File: config.mk
export PLATFORM = ihp-sg13g2
export DESIGN_NAME = fetch_queue
export DESIGN_NICKNAME = d
export VERILOG_FILES = /design/src/rtl/fetch_queue_pkg.sv /design/src/rtl/fq_fifo.sv /design/src/rtl/fetch_queue.sv
export SDC_FILE = /design/constraint.sdc
export NUM_CORES = 1
export LEC_CHECK = 0
export ABC_AREA = 1
export BUFFER_PORTS_ARGS = -buffer_cell sg13g2_buf_2
export CORE_AREA = 25 25 283 286
export CTS_CLUSTER_DIAMETER = 50
export CTS_CLUSTER_SIZE = 7
export DETAILED_ROUTE_END_ITERATION = 10
export DIE_AREA = 0 0 308 311
export SETUP_SLACK_MARGIN = 0.4
export SYNTH_ARGS = -nofsm -noshare
export SYNTH_HDL_FRONTEND = slang
export SYNTH_HIERARCHICAL = 1
export SYNTH_SLANG_ARGS = --single-unit
File: constraint.sdc
create_clock -name clk -period 5.35 [get_ports clk]
set_clock_uncertainty 0.2 [all_clocks]
set_input_delay 0.2675 -clock clk [delete_from_list [all_inputs] [get_ports clk]]
set_output_delay 0.2675 -clock clk [all_outputs]
set_load 0.01 [all_outputs]
File: src/rtl/fetch_queue_pkg.sv
// Shared types and constants for the instruction fetch front-end.
package fetch_queue_pkg;

    localparam int INST_W = 16;
    localparam int PC_W   = 16;

    localparam logic [INST_W-1:0] NOP_INST = 16'h0000;

    typedef struct packed {
        logic [PC_W-1:0]   pc;
        logic [INST_W-1:0] inst;
    } entry_t;

    // ST_IDLE: no request outstanding; ST_REQ: one request waiting for imem_ack.
    typedef enum logic {
        ST_IDLE = 1'b0,
        ST_REQ  = 1'b1
    } fetch_state_e;

endpackage

File: src/rtl/fq_fifo.sv
// DEPTH-entry synchronous FIFO of {pc, inst} entries with flush.
// The head is read straight from storage, so a push shows up one cycle later.
module fq_fifo
    import fetch_queue_pkg::*;
#(
    parameter int DEPTH = 4
) (
    input  logic                    clk,
    input  logic                    rst,
    input  logic                    push,
    input  entry_t                  push_entry,
    input  logic                    pop,
    input  logic                    flush,
    output entry_t                  head,
    output logic                    empty,
    output logic [$clog2(DEPTH):0]  count
);

    localparam int PTR_W = $clog2(DEPTH);
    localparam int CNT_W = PTR_W + 1;

    logic [PTR_W-1:0] wr_ptr_q, wr_ptr_d;
    logic [PTR_W-1:0] rd_ptr_q, rd_ptr_d;
    logic [CNT_W-1:0] count_q, count_d;
    entry_t           mem_q [DEPTH];
    entry_t           mem_d [DEPTH];
    logic             full;
    logic             do_push;
    logic             do_pop;

    assign full    = (count_q == CNT_W'(DEPTH));
    assign do_push = push && !full;
    assign do_pop  = pop && (count_q != '0);

    always_comb begin
        wr_ptr_d = wr_ptr_q;
        rd_ptr_d = rd_ptr_q;
        count_d  = count_q;
        mem_d    = mem_q;
        if (flush) begin
            wr_ptr_d = '0;
            rd_ptr_d = '0;
            count_d  = '0;
        end else begin
            if (do_push) begin
                mem_d[wr_ptr_q] = push_entry;
                wr_ptr_d        = wr_ptr_q + 1'b1;
            end
            if (do_pop) begin
                rd_ptr_d = rd_ptr_q + 1'b1;
            end
            case ({do_push, do_pop})
                2'b10:   count_d = count_q + 1'b1;
                2'b01:   count_d = count_q - 1'b1;
                default: count_d = count_q;
            endcase
        end
    end

    always_ff @(posedge clk) begin
        if (rst) begin
            wr_ptr_q <= '0;
            rd_ptr_q <= '0;
            count_q  <= '0;
        end else begin
            wr_ptr_q <= wr_ptr_d;
            rd_ptr_q <= rd_ptr_d;
            count_q  <= count_d;
            // The fetch credit scheme must never let a push reach a full FIFO.
            assert (!(push && full && !flush)) else $error("fq_fifo: push while full");
        end
    end

    // Storage carries no reset; validity is tracked by count_q alone.
    always_ff @(posedge clk) begin
        mem_q <= mem_d;
    end

    assign head  = mem_q[rd_ptr_q];
    assign empty = (count_q == '0);
    assign count = count_q;

endmodule

File: src/rtl/fetch_queue.sv
// Fetch front-end: owns the fetch PC, runs the single-outstanding imem handshake
// and buffers returned instructions for decode, dropping wrong-path data on redirect.
module fetch_queue
    import fetch_queue_pkg::*;
#(
    parameter int              DEPTH    = 4,
    parameter logic [PC_W-1:0] RESET_PC = 16'h0000
) (
    input  logic              clk,
    input  logic              rst,
    output logic              imem_req,
    output logic [PC_W-1:0]   imem_addr,
    input  logic              imem_ack,
    input  logic [INST_W-1:0] imem_rdata,
    input  logic              redirect,
    input  logic [PC_W-1:0]   redirect_pc,
    input  logic              Stall,
    output logic              inst_valid,
    output logic [INST_W-1:0] inst_out,
    output logic [PC_W-1:0]   pc_out,
    output logic [PC_W-1:0]   pc_plus_1_out
);

    localparam int CNT_W = $clog2(DEPTH) + 1;

    fetch_state_e     state_q, state_d;
    logic [PC_W-1:0]  fetch_pc_q, fetch_pc_d;
    logic [PC_W-1:0]  req_addr_q, req_addr_d;
    logic             discard_q, discard_d;

    logic             outstanding;
    logic             credit;
    logic             issue;
    logic             ack_take;
    logic             push;
    logic             pop;
    entry_t           push_entry;
    entry_t           head;
    logic             fifo_empty;
    logic [CNT_W-1:0] fifo_count;

    assign outstanding = (state_q == ST_REQ);
    assign credit      = (fifo_count + CNT_W'(outstanding)) < CNT_W'(DEPTH);

    always_comb begin
        state_d    = state_q;
        fetch_pc_d = fetch_pc_q;
        req_addr_d = req_addr_q;
        discard_d  = discard_q;
        issue      = 1'b0;
        ack_take   = 1'b0;

        case (state_q)
            ST_IDLE: begin
                // A redirect this cycle would make fetch_pc_q stale, so wait a cycle.
                if (credit && !redirect && !rst) begin
                    issue      = 1'b1;
                    req_addr_d = fetch_pc_q;
                    state_d    = ST_REQ;
                end
            end
            ST_REQ: begin
                if (imem_ack) begin
                    ack_take  = 1'b1;
                    discard_d = 1'b0;
                    state_d   = ST_IDLE;
                end
            end
            default: state_d = ST_IDLE;
        endcase

        push = ack_take && !discard_q && !redirect;

        if (redirect) begin
            fetch_pc_d = redirect_pc;
            if (outstanding && !imem_ack) begin
                discard_d = 1'b1;
            end
        end else if (push) begin
            fetch_pc_d = fetch_pc_q + PC_W'(1);
        end
    end

    always_ff @(posedge clk) begin
        if (rst) begin
            state_q    <= ST_IDLE;
            fetch_pc_q <= RESET_PC;
            req_addr_q <= '0;
            discard_q  <= 1'b0;
        end else begin
            state_q    <= state_d;
            fetch_pc_q <= fetch_pc_d;
            req_addr_q <= req_addr_d;
            discard_q  <= discard_d;
        end
    end

    assign push_entry = '{pc: fetch_pc_q, inst: imem_rdata};
    assign pop        = !fifo_empty && !Stall && !redirect;

    fq_fifo #(
        .DEPTH (DEPTH)
    ) u_fifo (
        .clk        (clk),
        .rst        (rst),
        .push       (push),
        .push_entry (push_entry),
        .pop        (pop),
        .flush      (redirect),
        .head       (head),
        .empty      (fifo_empty),
        .count      (fifo_count)
    );

    assign imem_req      = issue || outstanding;
    assign imem_addr     = outstanding ? req_addr_q : (issue ? fetch_pc_q : '0);

    assign inst_valid    = !fifo_empty;
    assign inst_out      = fifo_empty ? NOP_INST : head.inst;
    assign pc_out        = fifo_empty ? '0 : head.pc;
    assign pc_plus_1_out = pc_out + PC_W'(1);

endmodule
File: ihp-sg13g2_excerpts/config.mk
# Some lines of ihp-sg13g2/config.mk
# A value set with ?= is a default, which the design's own settings replace.
export DONT_USE_CELLS += \
sg13g2_lgcp_1 \
sg13g2_sighold \
sg13g2_slgcp_1 \
sg13g2_dfrbp_2
export MIN_ROUTING_LAYER    ?= Metal2
export MAX_ROUTING_LAYER    ?= Metal5
File: ihp-sg13g2_excerpts/tech.lef
# Some lines of ihp-sg13g2/lef/sg13g2_tech.lef
LAYER Metal1
  TYPE ROUTING ;
  DIRECTION HORIZONTAL ;
  PITCH 0.42 ;
  WIDTH 0.16 ;
END Metal1
LAYER Metal2
  TYPE ROUTING ;
  DIRECTION VERTICAL ;
  PITCH 0.48 ;
  WIDTH 0.20 ;
END Metal2
LAYER Metal3
  TYPE ROUTING ;
  DIRECTION HORIZONTAL ;
  PITCH 0.42 ;
  WIDTH 0.20 ;
END Metal3
LAYER Metal4
  TYPE ROUTING ;
  DIRECTION VERTICAL ;
  PITCH 0.48 ;
  WIDTH 0.20 ;
END Metal4
LAYER Metal5
  TYPE ROUTING ;
  DIRECTION HORIZONTAL ;
  PITCH 0.42 ;
  WIDTH 0.20 ;
END Metal5
# Some lines of ihp-sg13g2/lef/sg13g2_stdcell.lef
SITE CoreSite
  CLASS CORE ;
  SIZE 0.48 BY 3.78 ;
END CoreSite
File: ihp-sg13g2_excerpts/setRC.tcl
# Some lines of ihp-sg13g2/setRC.tcl
# Resistance in kohm and capacitance in pF, per um of wire. Final timing uses extracted values instead.
set_layer_rc -layer Metal2 -resistance 2.53519E-03 -capacitance 1.69121E-04
set_layer_rc -layer Metal3 -resistance 1.54329E-03 -capacitance 1.82832E-04
set_layer_rc -layer Metal4 -resistance 6.31424E-04 -capacitance 1.66454E-04
set_layer_rc -layer Metal5 -resistance 6.84051E-04 -capacitance 8.57431E-05
set_wire_rc -signal -resistance 2.07259E-03 -capacitance 1.73072E-04
set_wire_rc -clock -resistance 2.48603E-03 -capacitance 1.44812E-04
File: ihp-sg13g2_excerpts/cells.lib
/* An excerpt, not the whole library; the values are those that the flow read. Cells: for some kinds
   of gate, the type with the most instances after synthesis of the first run. It also covers part
   of the worst setup path after layout of the first run. Delay tables are given for some arcs of
   that path, cut to the rows and columns near its slews and loads. Of an arc's conditions, only
   those that set its delay on the path are kept. Further tables are examples, with their first few
   index points only. Everything else is left out. */
/* ihp-sg13g2/lib/sg13g2_stdcell_typ_1p20V_25C.lib */
library (sg13g2_stdcell_typ_1p20V_25C) {
  delay_model : table_lookup;
  capacitive_load_unit (1,pf);
  leakage_power_unit : "1pW";
  time_unit : "1ns";
  voltage_unit : "1V";
  nom_temperature : 25;
  nom_voltage : 1.2;
  operating_conditions (sg13g2_stdcell_typ_1p20V_25C) {
    process : 1;
    temperature : 25;
    voltage : 1.2;
  }
  power_lut_template (POWER_7x7ds1) {
    variable_1 : input_transition_time;
    variable_2 : total_output_net_capacitance;
  }
  lu_table_template (TIMING_DELAY_7x7ds1) {
    variable_1 : input_net_transition;
    variable_2 : total_output_net_capacitance;
  }
  power_lut_template (passive_POWER_7x1ds1) {
    variable_1 : input_transition_time;
  }
  cell (sg13g2_a21oi_1) {
    area : 9.072;
    cell_leakage_power : 114.477;
    pin (Y) {
      direction : "output";
      function : "!((A1*A2)+B1)";
      max_capacitance : 0.3;
      timing () {
        related_pin : "B1";
        timing_sense : negative_unate;
        timing_type : combinational;
        when : "(A1 * !A2)";
        cell_fall (TIMING_DELAY_7x7ds1) {
          index_1 ("0.0186, 0.0966, 0.174");
          index_2 ("0.001, 0.0234");
          values ( \
            "0.0222611, 0.0743531", \
            "0.0440485, 0.120523", \
            "0.0556424, 0.155019" \
          );
        }
      }
    }
    pin (A1) {
      direction : "input";
      capacitance : 0.00301392;
    }
    pin (A2) {
      direction : "input";
      capacitance : 0.00304949;
    }
    pin (B1) {
      direction : "input";
      capacitance : 0.00287829;
    }
  }
  cell (sg13g2_buf_1) {
    area : 7.2576;
    pin (X) {
      direction : "output";
      function : "A";
      max_capacitance : 0.3;
      timing () {
        related_pin : "A";
        timing_sense : positive_unate;
        timing_type : combinational;
        cell_rise (TIMING_DELAY_7x7ds1) {
          index_1 ("0.174, 0.3294");
          index_2 ("0.0234, 0.039, 0.0648");
          values ( \
            "0.170779, 0.214343, 0.286279", \
            "0.202704, 0.246186, 0.317797" \
          );
        }
      }
    }
    pin (A) {
      direction : "input";
      capacitance : 0.00226339;
    }
  }
  cell (sg13g2_dfrbpq_1) {
    area : 48.9888;
    cell_leakage_power : 510.516;
    pin (Q) {
      direction : "output";
      function : "IQ";
      max_capacitance : 0.3;
      timing () {
        related_pin : "CLK";
        timing_sense : non_unate;
        timing_type : rising_edge;
        cell_fall (TIMING_DELAY_7x7ds1) {
          index_1 ("0.0186, 0.0966");
          index_2 ("0.001, 0.0234");
          values ( \
            "0.154285, 0.209118", \
            "0.191894, 0.246853" \
          );
        }
      }
    }
    pin (CLK) {
      direction : "input";
      capacitance : 0.00276968;
      internal_power () {
        rise_power (passive_POWER_7x1ds1) {
          index_1 ("0.0186, 0.0966, 0.174");
          values ( \
            "0.0110468, 0.0106605, 0.0106869" \
          );
        }
      }
    }
    pin (D) {
      direction : "input";
      capacitance : 0.00141962;
    }
    pin (RESET_B) {
      direction : "input";
      capacitance : 0.00508666;
    }
    ff (IQ,IQN) {
      clear : "RESET_B'";
      clocked_on : "CLK";
      next_state : "D";
    }
  }
  cell (sg13g2_inv_1) {
    area : 5.4432;
    cell_leakage_power : 63.0032;
    pin (Y) {
      direction : "output";
      function : "!(A)";
      max_capacitance : 0.3;
    }
    pin (A) {
      direction : "input";
      capacitance : 0.00286745;
    }
  }
  cell (sg13g2_nand2_1) {
    area : 7.2576;
    cell_leakage_power : 81.2456;
    pin (Y) {
      direction : "output";
      function : "!(A*B)";
      max_capacitance : 0.3;
      internal_power () {
        related_pin : "B";
        rise_power (POWER_7x7ds1) {
          index_1 ("0.0186, 0.0966, 0.174");
          index_2 ("0.001, 0.0234, 0.039");
          values ( \
            "0.00191815, 0.00206323, 0.00203896", \
            "0.00176814, 0.00192937, 0.00193448", \
            "0.00188254, 0.00186873, 0.00190522" \
          );
        }
      }
    }
    pin (A) {
      direction : "input";
      capacitance : 0.00288593;
    }
    pin (B) {
      direction : "input";
      capacitance : 0.00297812;
    }
  }
  cell (sg13g2_nand2_2) {
    area : 10.8864;
    pin (Y) {
      direction : "output";
      function : "!(A*B)";
      max_capacitance : 0.6;
      timing () {
        related_pin : "A";
        timing_sense : negative_unate;
        timing_type : combinational;
        cell_fall (TIMING_DELAY_7x7ds1) {
          index_1 ("0.0186, 0.0966, 0.174");
          index_2 ("0.001, 0.0468");
          values ( \
            "0.027759, 0.128487", \
            "0.0486642, 0.169885", \
            "0.0604594, 0.205843" \
          );
        }
      }
    }
    pin (A) {
      direction : "input";
      capacitance : 0.00559162;
    }
    pin (B) {
      direction : "input";
      capacitance : 0.00571313;
    }
  }
  cell (sg13g2_nor2_2) {
    area : 10.8864;
    pin (Y) {
      direction : "output";
      function : "!(A+B)";
      max_capacitance : 0.3;
      timing () {
        related_pin : "B";
        timing_sense : negative_unate;
        timing_type : combinational;
        cell_rise (TIMING_DELAY_7x7ds1) {
          index_1 ("0.0186, 0.0966, 0.174");
          index_2 ("0.001, 0.0234, 0.039");
          values ( \
            "0.0310609, 0.0993172, 0.144975", \
            "0.0515849, 0.133242, 0.179925", \
            "0.062146, 0.161613, 0.212425" \
          );
        }
      }
    }
    pin (A) {
      direction : "input";
      capacitance : 0.00580332;
    }
    pin (B) {
      direction : "input";
      capacitance : 0.00560432;
    }
  }
}
Use of the excerpt's cells after synthesis of the first run
{"lib_cell": "nand2_1", "n": 195, "total_area_um2": 1415.2}
{"lib_cell": "dfrbpq_1", "n": 169, "total_area_um2": 8279.1}
{"lib_cell": "nand2_2", "n": 131, "total_area_um2": 1426.1}
{"lib_cell": "a21oi_1", "n": 111, "total_area_um2": 1007.0}
{"lib_cell": "inv_1", "n": 96, "total_area_um2": 522.5}
{"lib_cell": "buf_1", "n": 38, "total_area_um2": 275.8}
{"lib_cell": "nor2_2", "n": 9, "total_area_um2": 98.0}
{"lib_cell": "other types (20)", "n": 327, "total_area_um2": 3378.7}
{"lib_cell": "total", "n": 1076, "total_area_um2": 16402.4}

Slew, load and delay along the final worst setup path of the first run
Extracted parasitics: loads include the wires, and delays are computed at the effective capacitance, not at the whole load.
{"block": "layout_path_start", "kind": "register to output", "launch_clk_at_ns": 0.3704}
{"lib_cell": "dfrbpq_1", "pins": "CLK to Q", "edge_in_out": "rise to fall", "wire_delay_in_ns": 0.0000, "input_transition_ns": 0.0270, "output_load_pF": 0.0214, "arc_delay_ns": 0.2082}
{"lib_cell": "inv_1", "pins": "A to Y", "edge_in_out": "fall to rise", "wire_delay_in_ns": 0.0003, "input_transition_ns": 0.0733, "output_load_pF": 0.0417, "arc_delay_ns": 0.1662}
{"lib_cell": "buf_1", "pins": "A to X", "edge_in_out": "rise to rise", "wire_delay_in_ns": 0.0002, "input_transition_ns": 0.1745, "output_load_pF": 0.0366, "arc_delay_ns": 0.2073}
{"lib_cell": "a21oi_1", "pins": "B1 to Y", "edge_in_out": "rise to fall", "wire_delay_in_ns": 0.0001, "input_transition_ns": 0.1550, "output_load_pF": 0.0049, "arc_delay_ns": 0.0691}
{"lib_cell": "a22oi_1", "pins": "A1 to Y", "edge_in_out": "fall to rise", "wire_delay_in_ns": 0.0000, "input_transition_ns": 0.0657, "output_load_pF": 0.0252, "arc_delay_ns": 0.2160}
{"lib_cell": "nand2_2", "pins": "B to Y", "edge_in_out": "rise to fall", "wire_delay_in_ns": 0.0007, "input_transition_ns": 0.2399, "output_load_pF": 0.0105, "arc_delay_ns": 0.1081}
{"lib_cell": "nor2_2", "pins": "B to Y", "edge_in_out": "fall to rise", "wire_delay_in_ns": 0.0001, "input_transition_ns": 0.0661, "output_load_pF": 0.0171, "arc_delay_ns": 0.0984}
{"lib_cell": "nand2_2", "pins": "A to Y", "edge_in_out": "rise to fall", "wire_delay_in_ns": 0.0001, "input_transition_ns": 0.0912, "output_load_pF": 0.0123, "arc_delay_ns": 0.0766}
{"lib_cell": "nor2_2", "pins": "B to Y", "edge_in_out": "fall to rise", "wire_delay_in_ns": 0.0001, "input_transition_ns": 0.0581, "output_load_pF": 0.0176, "arc_delay_ns": 0.0969}
{"lib_cell": "nand2_2", "pins": "A to Y", "edge_in_out": "rise to fall", "wire_delay_in_ns": 0.0001, "input_transition_ns": 0.0922, "output_load_pF": 0.0102, "arc_delay_ns": 0.0716}
{"lib_cell": "nor2_2", "pins": "B to Y", "edge_in_out": "fall to rise", "wire_delay_in_ns": 0.0000, "input_transition_ns": 0.0528, "output_load_pF": 0.0162, "arc_delay_ns": 0.0904}
{"lib_cell": "nand2_2", "pins": "A to Y", "edge_in_out": "rise to fall", "wire_delay_in_ns": 0.0001, "input_transition_ns": 0.0860, "output_load_pF": 0.0351, "arc_delay_ns": 0.1331}
{"lib_cell": "nor2_2", "pins": "B to Y", "edge_in_out": "fall to rise", "wire_delay_in_ns": 0.0017, "input_transition_ns": 0.1225, "output_load_pF": 0.0185, "arc_delay_ns": 0.1234}
{"lib_cell": "nand2_2", "pins": "A to Y", "edge_in_out": "rise to fall", "wire_delay_in_ns": 0.0003, "input_transition_ns": 0.1064, "output_load_pF": 0.0122, "arc_delay_ns": 0.0805}
{"lib_cell": "nor2_2", "pins": "B to Y", "edge_in_out": "fall to rise", "wire_delay_in_ns": 0.0002, "input_transition_ns": 0.0603, "output_load_pF": 0.0175, "arc_delay_ns": 0.0975}
{"lib_cell": "nand2_2", "pins": "A to Y", "edge_in_out": "rise to fall", "wire_delay_in_ns": 0.0001, "input_transition_ns": 0.0920, "output_load_pF": 0.0098, "arc_delay_ns": 0.0704}
{"lib_cell": "nor2_2", "pins": "B to Y", "edge_in_out": "fall to rise", "wire_delay_in_ns": 0.0000, "input_transition_ns": 0.0518, "output_load_pF": 0.0173, "arc_delay_ns": 0.0937}
{"lib_cell": "nand2_2", "pins": "A to Y", "edge_in_out": "rise to fall", "wire_delay_in_ns": 0.0001, "input_transition_ns": 0.0903, "output_load_pF": 0.0111, "arc_delay_ns": 0.0733}
{"lib_cell": "nor2_2", "pins": "B to Y", "edge_in_out": "fall to rise", "wire_delay_in_ns": 0.0001, "input_transition_ns": 0.0549, "output_load_pF": 0.0121, "arc_delay_ns": 0.0773}
{"lib_cell": "xnor2_1", "pins": "B to Y", "edge_in_out": "rise to rise", "wire_delay_in_ns": 0.0002, "input_transition_ns": 0.0702, "output_load_pF": 0.0038, "arc_delay_ns": 0.0977}
{"lib_cell": "buf_2", "pins": "A to X", "edge_in_out": "rise to rise", "wire_delay_in_ns": 0.0000, "input_transition_ns": 0.0679, "output_load_pF": 0.0155, "arc_delay_ns": 0.1020}
{"block": "layout_path_end", "t_arrival_ns": 2.7329, "t_required_ns": 4.8825, "setup_slack_ns": 2.1496}

==> results list, run 1 <==
- Result of the run: finished, violations left
- The checks that failed: fanout limit.
* Number of sinks driven by the clock tree: 169
* Share of total power consumed by net switching: 0.162
- After global routing the overflow that remains totals 0.
- Detailed-router iteration count before antenna repair: 4
- In this run the static leakage power is 2.95 µW.
* Transition time of the tightest slew-check pin: 0.373 ns
- For this run, the total global-route usage over all layers was measured as 0.0499.
- Wires add up to 36.1 mm.
* Clock insertion delay at the later pin of the skew report: 0.37 ns
* Maximum vdd drop: 0.00542 V
- The number of max-fanout violations in the final report came to 1.
- Worst max-slew margin expressed relative to the limit: 0.851
* Ratio of routed vias to standard cells: 5.39
- Top Family by Delay on Critical Path: simple AND/OR/NAND/NOR gates
* Gate count of the mapped netlist: 1076
* Floorplan core area: 66100 µm²
* Area share of the largest cell type after synthesis: 0.505
* Total power draw: 3280 µW
* Number of top-level pins: 103
- Sequential area share after synthesis: 0.505
* Most used flip-flop cell after synthesis: sg13g2_dfrbpq_1
- CTS tree: done
- The die covers 95800 µm².
- CP max FO: 8
* Startpoint types: flip-flop
- Die width: 308 µm
* Number of antenna violations at the first check in global routing: 0
- Cell with the biggest individual delay on the critical path: sg13g2_a22oi_1
- Netlist Area Pre-Place: 16400 µm²
- Maximum number of pins on one net before global-route repair: 17
- The net count of the finished layout is 1497.
- Share of cells above drive strength 1: 0.205
* Final hold violation count: 0
* Number of CTS-inserted buffers: 49
- The share of total power dissipated in sequential elements is 0.550.
- For this run, the slowest stage of the critical path takes 0.22 ns.
- Commonest cells in the synthesized netlist: sg13g2_nand2_1 (195), sg13g2_dfrbpq_1 (169), sg13g2_nand2_2 (131)
- Together, buffers and inverters on the worst path number 3.
- The congestion estimate from routability-driven global placement came to 0.496.
- Combinational power share: 0.047
* Final setup vio count: 0
- Summed over all nets, the switching power comes to 532 µW.
* Total number of yosys warnings: 4
* Flip-flop and latch count after synthesis: 169
- The first global-routing pass estimated 55.8 mm of wire.
- Final core area utilization: 0.311
* Part of the cycle the worst path needs: 0.598
- Clock tree root driver cell: sg13g2_buf_8
- Average instance area after synthesis: 15.2 µm²
- The floorplan step set the die height to 311 µm.
- Critical path type: reg2out
- sg13g2_nand2_1 is the most common cell in the netlist.
- Initial DRC Count: 317
* Setup TNS: 0 ns
* Vias: 7908
- Number of remaining DRC errors: 0
* Post-synthesis cell type with the largest combined area: sg13g2_dfrbpq_1
* Remaining number of nets flagged by the antenna check after routing: 0
* Area Growth Syn to Fin: 25.3%
- Max-slew violation count: 0
* Final critical path time including I/O delays and setup: 3.20 ns
- The internal power of the cells totals 2740 µW.
- Across the run, the number of max-cap violations was 0.
- In this run the tool buffered the top-level ports with 102 buffer cells.
- After detailed routing, the average wire length per cell comes to 24.6 µm.
* Setup repair after global routing missed its margin: no
- H-tree depth reported by CTS: 5
- Count of unique library cells instantiated by Yosys: 27
- The min-delay analysis places its worst path in the category in2reg.
- Count of standard-cell rows: 68
- Vias in the first global route: 8265
* Most area-consuming cells after synthesis: sg13g2_dfrbpq_1 (50%), sg13g2_nand2_2 (8.7%), sg13g2_nand2_1 (8.6%), sg13g2_a21oi_1 (6.1%), sg13g2_o21ai_1 (5.0%)
- Tapcell Cnt: 0
* Worst-path cell chain: inv_1 -> buf_1 -> a21oi_1 -> a22oi_1 -> nand2_2 -> nor2_2 -> nand2_2 -> nor2_2 -> nand2_2 -> nor2_2 -> nand2_2 -> nor2_2 -> nand2_2 -> nor2_2 -> nand2_2 -> nor2_2 -> nand2_2 -> nor2_2 -> xnor2_1 -> buf_2
- The share of total power dissipated in the clock network is 0.403.
* Power density over the cells: 159 nW/µm²
- Antenna cells: 0
- Counting the fill cells in the layout gives 4418.
- Clk pin slew, worst setup/hold paths: 0.03 ns
- Post-CTS repair changed the size of 0 cells.
* Sum of net half-perimeters after detailed placement: 28.8 mm
* Effective utilization at floorplan: 0.248
- Worst endpoint data arrival time: 2.73 ns
* Worst endpoint required time: 4.88 ns
- Max Clock Freq: 312 MHz
* Number of buffers between clock root and the deepest sink: 3
- STA classifies the critical path endpoint as an output pin.
[per-stage QoR]
step	hold slack, ns	cells	setup WS (ns)	cell area, µm²
finish	0.0512	1467	2.15	20500
global route	0.0567	1467	1.82	20500
CTS	0.0318	1467	2.09	20500
detailed placement	0.0801	1375	2.51	18400
global placement	0.0761	1375	2.60	18400
floorplan	0.0653	1243	2.95	17600
[state kept, by name, summed over array words and instances, names as in the netlist]
signal           count
u_fifo/rd_ptr_q      2
outstanding          1
u_fifo/mem_q       128
discard_q            1
u_fifo/count         3
u_fifo/wr_ptr_q      2
fetch_pc_q          16
req_addr_q          16
[routing by layer]
layer   global-route usage  up-vias  wire [µm]
Metal3              0.0814      114      15900
Metal4            0.000882        2        726
Metal5                   0        -          3
Metal1                   -     4266          -
Metal2               0.121     3526      19500
[cells by family after synthesis]
kind of cell | count (synthesis) | share of synthesized area
flip-flops | 169 | 0.505
AO/OA/AOI/OAI | 243 | 0.139
other | 2 | 0.000885
AND/OR/NAND/NOR | 485 | 0.263
buffers and inverters | 166 | 0.0823
XOR/XNOR | 11 | 0.00973
[path summary, 6_finish.rpt]
path,startpoint,slack (ns),end,depth (start not counted)
max,u_fifo/rd_ptr_q[1],2.15,pc_plus_1_out[15],20
min,redirect,0.05,fetch_pc_q[1],4
max reg2reg,outstanding,2.81,u_fifo/mem_q[107],12
min reg2reg,u_fifo/mem_q[4],0.09,u_fifo/mem_q[4],2
[layout make-up]
type                            instances  area, µm²  area share
Sequential cell                       169       8280       0.403
Multi-Input combinational cell        739       6760       0.329
Timing Repair Buffer                  234       2190       0.107
Clock buffer                           49       1500      0.0732
Tie cell                              169       1230      0.0597
Inverter                               98        537      0.0261
Clock inverter                          9       49.0     0.00238
[placed cells by master (no fill, tap or decap), types with 6 or more instances in the layout]
| cell | n |
|---|---|
| sg13g2_nand2_1 | 195 |
| sg13g2_dfrbpq_1 | 169 |
| sg13g2_tiehi | 169 |
| sg13g2_nand2_2 | 131 |
| sg13g2_a21oi_1 | 111 |
| sg13g2_inv_1 | 105 |
| sg13g2_buf_2 | 102 |
| sg13g2_buf_1 | 98 |
| sg13g2_o21ai_1 | 90 |
| sg13g2_nand3_1 | 80 |
| sg13g2_a22oi_1 | 41 |
| sg13g2_dlygate4sd3_1 | 34 |
| sg13g2_buf_8 | 33 |
| sg13g2_nor2_1 | 22 |
| sg13g2_nor2b_1 | 18 |
| sg13g2_buf_16 | 16 |
| sg13g2_nor2_2 | 9 |
| sg13g2_nor3_1 | 8 |
| sg13g2_nand2b_1 | 7 |
| sg13g2_xor2_1 | 6 |
[power by group through the flow]
stage	logic [µW]	registers [µW]	clock network, µW
after CTS	154	1800	1340
after detailed placement	138	1820	0
after global placement	136	1820	0
final	154	1800	1320
after floorplan	95.7	1810	0
after global routing	174	1810	1400
[what timing repair did]
item | 4_1_cts | 5_1_grt
hold endpoints to repair | 82 | 0
hold buffers | 34 | 0
setup buffers | 0 | 0
[worst min-delay path, stage by stage]
cell and delay (ns):
sg13g2_buf_2 0.09, sg13g2_nor2_1 0.11, sg13g2_nand3_1 0.06, sg13g2_a21oi_1 0.06
Note: power is estimated with default switching activity, not from simulation.
==> run 2, diff against run 1 <==
clock period = 2.65 ns   (was 5.35 ns; I/O delays follow)
==> run 2 against run 1 <==
- the flow finishes with violations (fanout limit, setup timing)
- power increased by 100%
- combinational power increased by 120%
- worst hold slack gained 0.035 ns
- critical path type unchanged
- setup slack got worse by 2.3 ns
==> results list, run 2 (synthesized netlist as in run 1, its figures left out) <==
- Result of the run: finished, violations left (unchanged).
- Failing checks: fanout limit, setup timing (was fanout limit).
* Launch instance of the worst register-to-register path: outstanding (unchanged)
- Final hold violation count: 0 (unchanged)
- The number of vias in the routed layout was 8503 (was 7908).
* Number of max-fanout violations in the final report: 1 (unchanged)
- Maximum vdd drop: 0.0110 V (was 0.00542 V)
- Register cell area after layout: 8290 µm² (was 8280 µm²)
* Net count of the finished layout: 1612 (was 1497)
* Sum of net half-perimeters after detailed placement: 28.7 mm (was 28.8 mm)
- Effective utilization at floorplan: 0.248 (unchanged)
- Largest register FFs: 128 (unchanged)
- The H-tree depth came to 5 (unchanged).
- Tapcell Cnt: 0 (unchanged)
- Die Y-Extent: 311 µm (unchanged)
- The switching power as a share of total power was 0.164 (was 0.162).
- The number of max-capacitance violations reported came to 0 (unchanged).
- Most common cell after layout, fill and taps aside: sg13g2_nand2_1 (unchanged)
- Number of antenna violations at the first check in global routing: 0 (unchanged)
- The clock latency of the later-clocked register in the worst-skew pair came to 0.38 ns (was 0.37 ns).
* Antenna cells: 0 (unchanged)
* Crit path depth: 24 (was 20)
- Die Footprint: 95800 µm² (unchanged)
* Final non-filler cell total: 1582 (was 1467)
- Post-route worst setup slack: -0.111 ns (was 2.15 ns)
- The slew at the pin closest to its max-slew limit is 0.296 ns (was 0.373 ns).
- Final setup vio count: 4 (was 0)
- Vias in the first global route: 8734 (was 8265)
- Overflow left after global routing: 0 (unchanged)
* Detailed-router iteration count before antenna repair: 5 (was 4)
* Max Clock Freq: 362 MHz
- The fraction of power consumed by sequential logic came to 0.547 (was 0.550).
- The total routing usage reported by global routing was 0.0530 (was 0.0499).
- The arrival time of data at the critical path endpoint was 2.43 ns (was 2.73 ns).
- Number of CTS-inserted buffers: 49 (unchanged)
* Setup repair after global routing missed its margin: yes (was no)
- Register bank with the most flops: u_fifo/mem_q (unchanged)
- Worst-path cell chain: a21oi_2 -> a22oi_1 -> inv_2 -> nor2_2 -> nand2_2 -> buf_1 -> buf_1 -> buf_2 -> buf_1 -> buf_1 -> buf_1 -> buf_2 -> buf_2 -> buf_1 -> buf_1 -> buf_1 -> buf_1 -> buf_1 -> buf_1 -> buf_1 -> buf_1 -> buf_2 -> a21oi_2 -> buf_8 (was inv_1 -> buf_1 -> a21oi_1 -> a22oi_1 -> nand2_2 -> nor2_2 -> nand2_2 -> nor2_2 -> nand2_2 -> nor2_2 -> nand2_2 -> nor2_2 -> nand2_2 -> nor2_2 -> nand2_2 -> nor2_2 -> nand2_2 -> nor2_2 -> xnor2_1 -> buf_2)
- The worst-case reg-to-reg path depth is 12 (unchanged).
- In the finished design, the share of the clock period the worst path needs comes to 1.04.
- The setup total negative slack is -0.286 ns (was 0 ns).
- The gate family responsible for the most delay along the worst path was buffers and inverters (was simple AND/OR/NAND/NOR gates).
- Most frequent CP cell: sg13g2_buf_1
* Remaining number of nets flagged by the antenna check after routing: 0 (unchanged)
- The core outline area came to 66100 µm² (unchanged).
- Critical path endpoint: pc_plus_1_out[2] (was pc_plus_1_out[15])
- The maximum net fanout on the critical path came to 7 (was 8).
- The cell count of the worst hold path was 2 (was 4).
- The required time reported for the critical path endpoint was 2.32 ns (was 4.88 ns).
- Registers with the most flip-flops: u_fifo/mem_q x128, fetch_pc_q x16, req_addr_q x16 (unchanged)
- Critical path type: reg2out (unchanged)
* Port Buffer Count: 102 (unchanged)
* Capture instance of the worst register-to-register path: u_fifo/mem_q[65] (was u_fifo/mem_q[107])
* Crit. End Element: output pin (unchanged)
- The cell type of the slowest stage on the worst timing path is sg13g2_dfrbpq_2 (was sg13g2_a22oi_1).
- Number of buffers between clock root and the deepest sink: 3 (unchanged)
- Static Leakage: 2.89 µW (was 2.95 µW)
- The launching instance or port of the critical path was u_fifo/rd_ptr_q[0] (was u_fifo/rd_ptr_q[1]).
- The number of cell rows is 68 (unchanged).
- Fraction of power consumed by the clock network: 0.402 (was 0.403)
* Power spent charging and discharging nets: 1090 µW (was 532 µW)
- The total clock sinks came to 169 (unchanged).
* HP Start: u_fifo/mem_q[93] (was redirect)
* Final critical path time including I/O delays and setup: 2.76 ns
- The number of filler instances in the final layout came to 4370 (was 4418).
- Max-slew violation count: 0 (unchanged)
* Startpoint types: flip-flop (unchanged)
- Global-route wire length before repair: 59.2 mm (was 55.8 mm)
- Highest-count cells in the layout ignoring fill and taps: sg13g2_nand2_1 (193), sg13g2_buf_1 (171), sg13g2_tiehi (169) (was sg13g2_nand2_1 (195), sg13g2_dfrbpq_1 (169), sg13g2_tiehi (169)).
* Initial DRC Count: 474 (was 317)
- The total instance count after detailed placement is 1380 (was 1375).
- Die width: 308 µm (unchanged)
- The final wirelength is 38.6 mm (was 36.1 mm).
- The layout overhead on the synthesized area came to 32.4% (was 25.3%).
- The core utilization of the finished layout is 0.328 (was 0.311).
* Area taken by multi-input logic gates: 6830 µm² (was 6760 µm²)
- The clock tree from TritonCTS is done (unchanged).
* Worst max-slew margin expressed relative to the limit: 0.882 (was 0.851)
- Power density over the cells: 306 nW/µm² (was 159 nW/µm²)
- The type of the most critical hold path is reg2reg (was in2reg).
- Number of remaining DRC errors: 0 (unchanged)
- The clock-pin transition on the worst setup and hold timing paths came to 0.03 ns (about the same).
- Ratio of routed vias to standard cells: 5.37 (was 5.39)
- Clock tree root driver cell: sg13g2_buf_8 (unchanged)
- The average wire length per cell after detail routing is 24.4 µm (was 24.6 µm).
- Share of cells above drive strength 1: 0.224 (was 0.205)
- The design internal power came to 5560 µW (was 2740 µW).
- Setup slack of the most critical reg-to-reg path: 0.61 ns (was 2.81 ns)
* Number of buffer and inverter instances along the worst setup path: 19 (was 3)
- Number of top-level pins: 103 (unchanged)
* Combinational power share: 0.050 (was 0.047)
- Final estimated routing congestion in global placement: 0.499 (was 0.496)
- The pin count of the biggest net entering global routing came to 17 (unchanged).
- Max incr delay on CP: 0.24 ns (was 0.22 ns)
- Worst setup slack after placement: 0.152 ns (was 2.51 ns)
run 2: worst min path at each step:
stage / endpoint / slack (ns)
finish: u_fifo/mem_q[93] / 0.09
global route: u_fifo/mem_q[67] / 0.1
CTS: u_fifo/mem_q[67] / 0.09
detailed placement: u_fifo/mem_q[95] / 0.08
global placement: discard_q / 0.08
floorplan: fetch_pc_q[2] / 0.04
run 2: power groups by stage:
stage | clock (µW) | combinational [µW] | sequential (µW)
6_report | 2680 | 335 | 3640
5_1_grt | 2840 | 374 | 3650
4_1_cts | 2720 | 326 | 3640
3_5_place_dp | 0 | 270 | 3670
3_3_place_gp | 0 | 265 | 3670
2_1_floorplan | 0 | 193 | 3650
run 2: worst register-to-register path, delay by kind of cell (launching register included):
kind	cells	stage delay (ns)
DFF	1	0.23
and+or+nand+nor	7	0.74
buffers and inverters	5	0.75
run 2: repair_timing:
action | in CTS | in global routing
endpoints found under the setup margin | 32 | 84
setup buffers | 87 | 12
endpoints found under the hold margin | 98 | 0
pin swaps | 12 | 15
hold buffers | 45 | 0
gates resized for setup | 18 | 41
cloned | 0 | 0
run 2: metrics by stage:
step                instance area, µm²  hold slack (ns)  total power (µW)
finish                           21700           0.0858              6650
CTS                              21500           0.0880              6690
global route                     21700           0.0958              6860
global placement                 18500           0.0764              3930
detailed placement               18500           0.0798              3940
floorplan                        17600           0.0380              3840
run 2: layer usage:
metal	wire (µm)	vias to the layer above	GRT usage
Metal3	16200	220	0.0819
Metal5	0	-	0
Metal1	-	4481	-
Metal2	20600	3802	0.130
Metal4	1830	0	0.00463
run 2: final cells by class:
| type | count | share of cell area |
|---|---|---|
| clock buffers | 49 | 0.0693 |
| tie cells | 169 | 0.0565 |
| repair buffers | 349 | 0.150 |
| clock inverters | 9 | 0.00226 |
| multi-input cells | 739 | 0.315 |
| inverters | 98 | 0.0252 |
| flip-flops and latches | 169 | 0.382 |
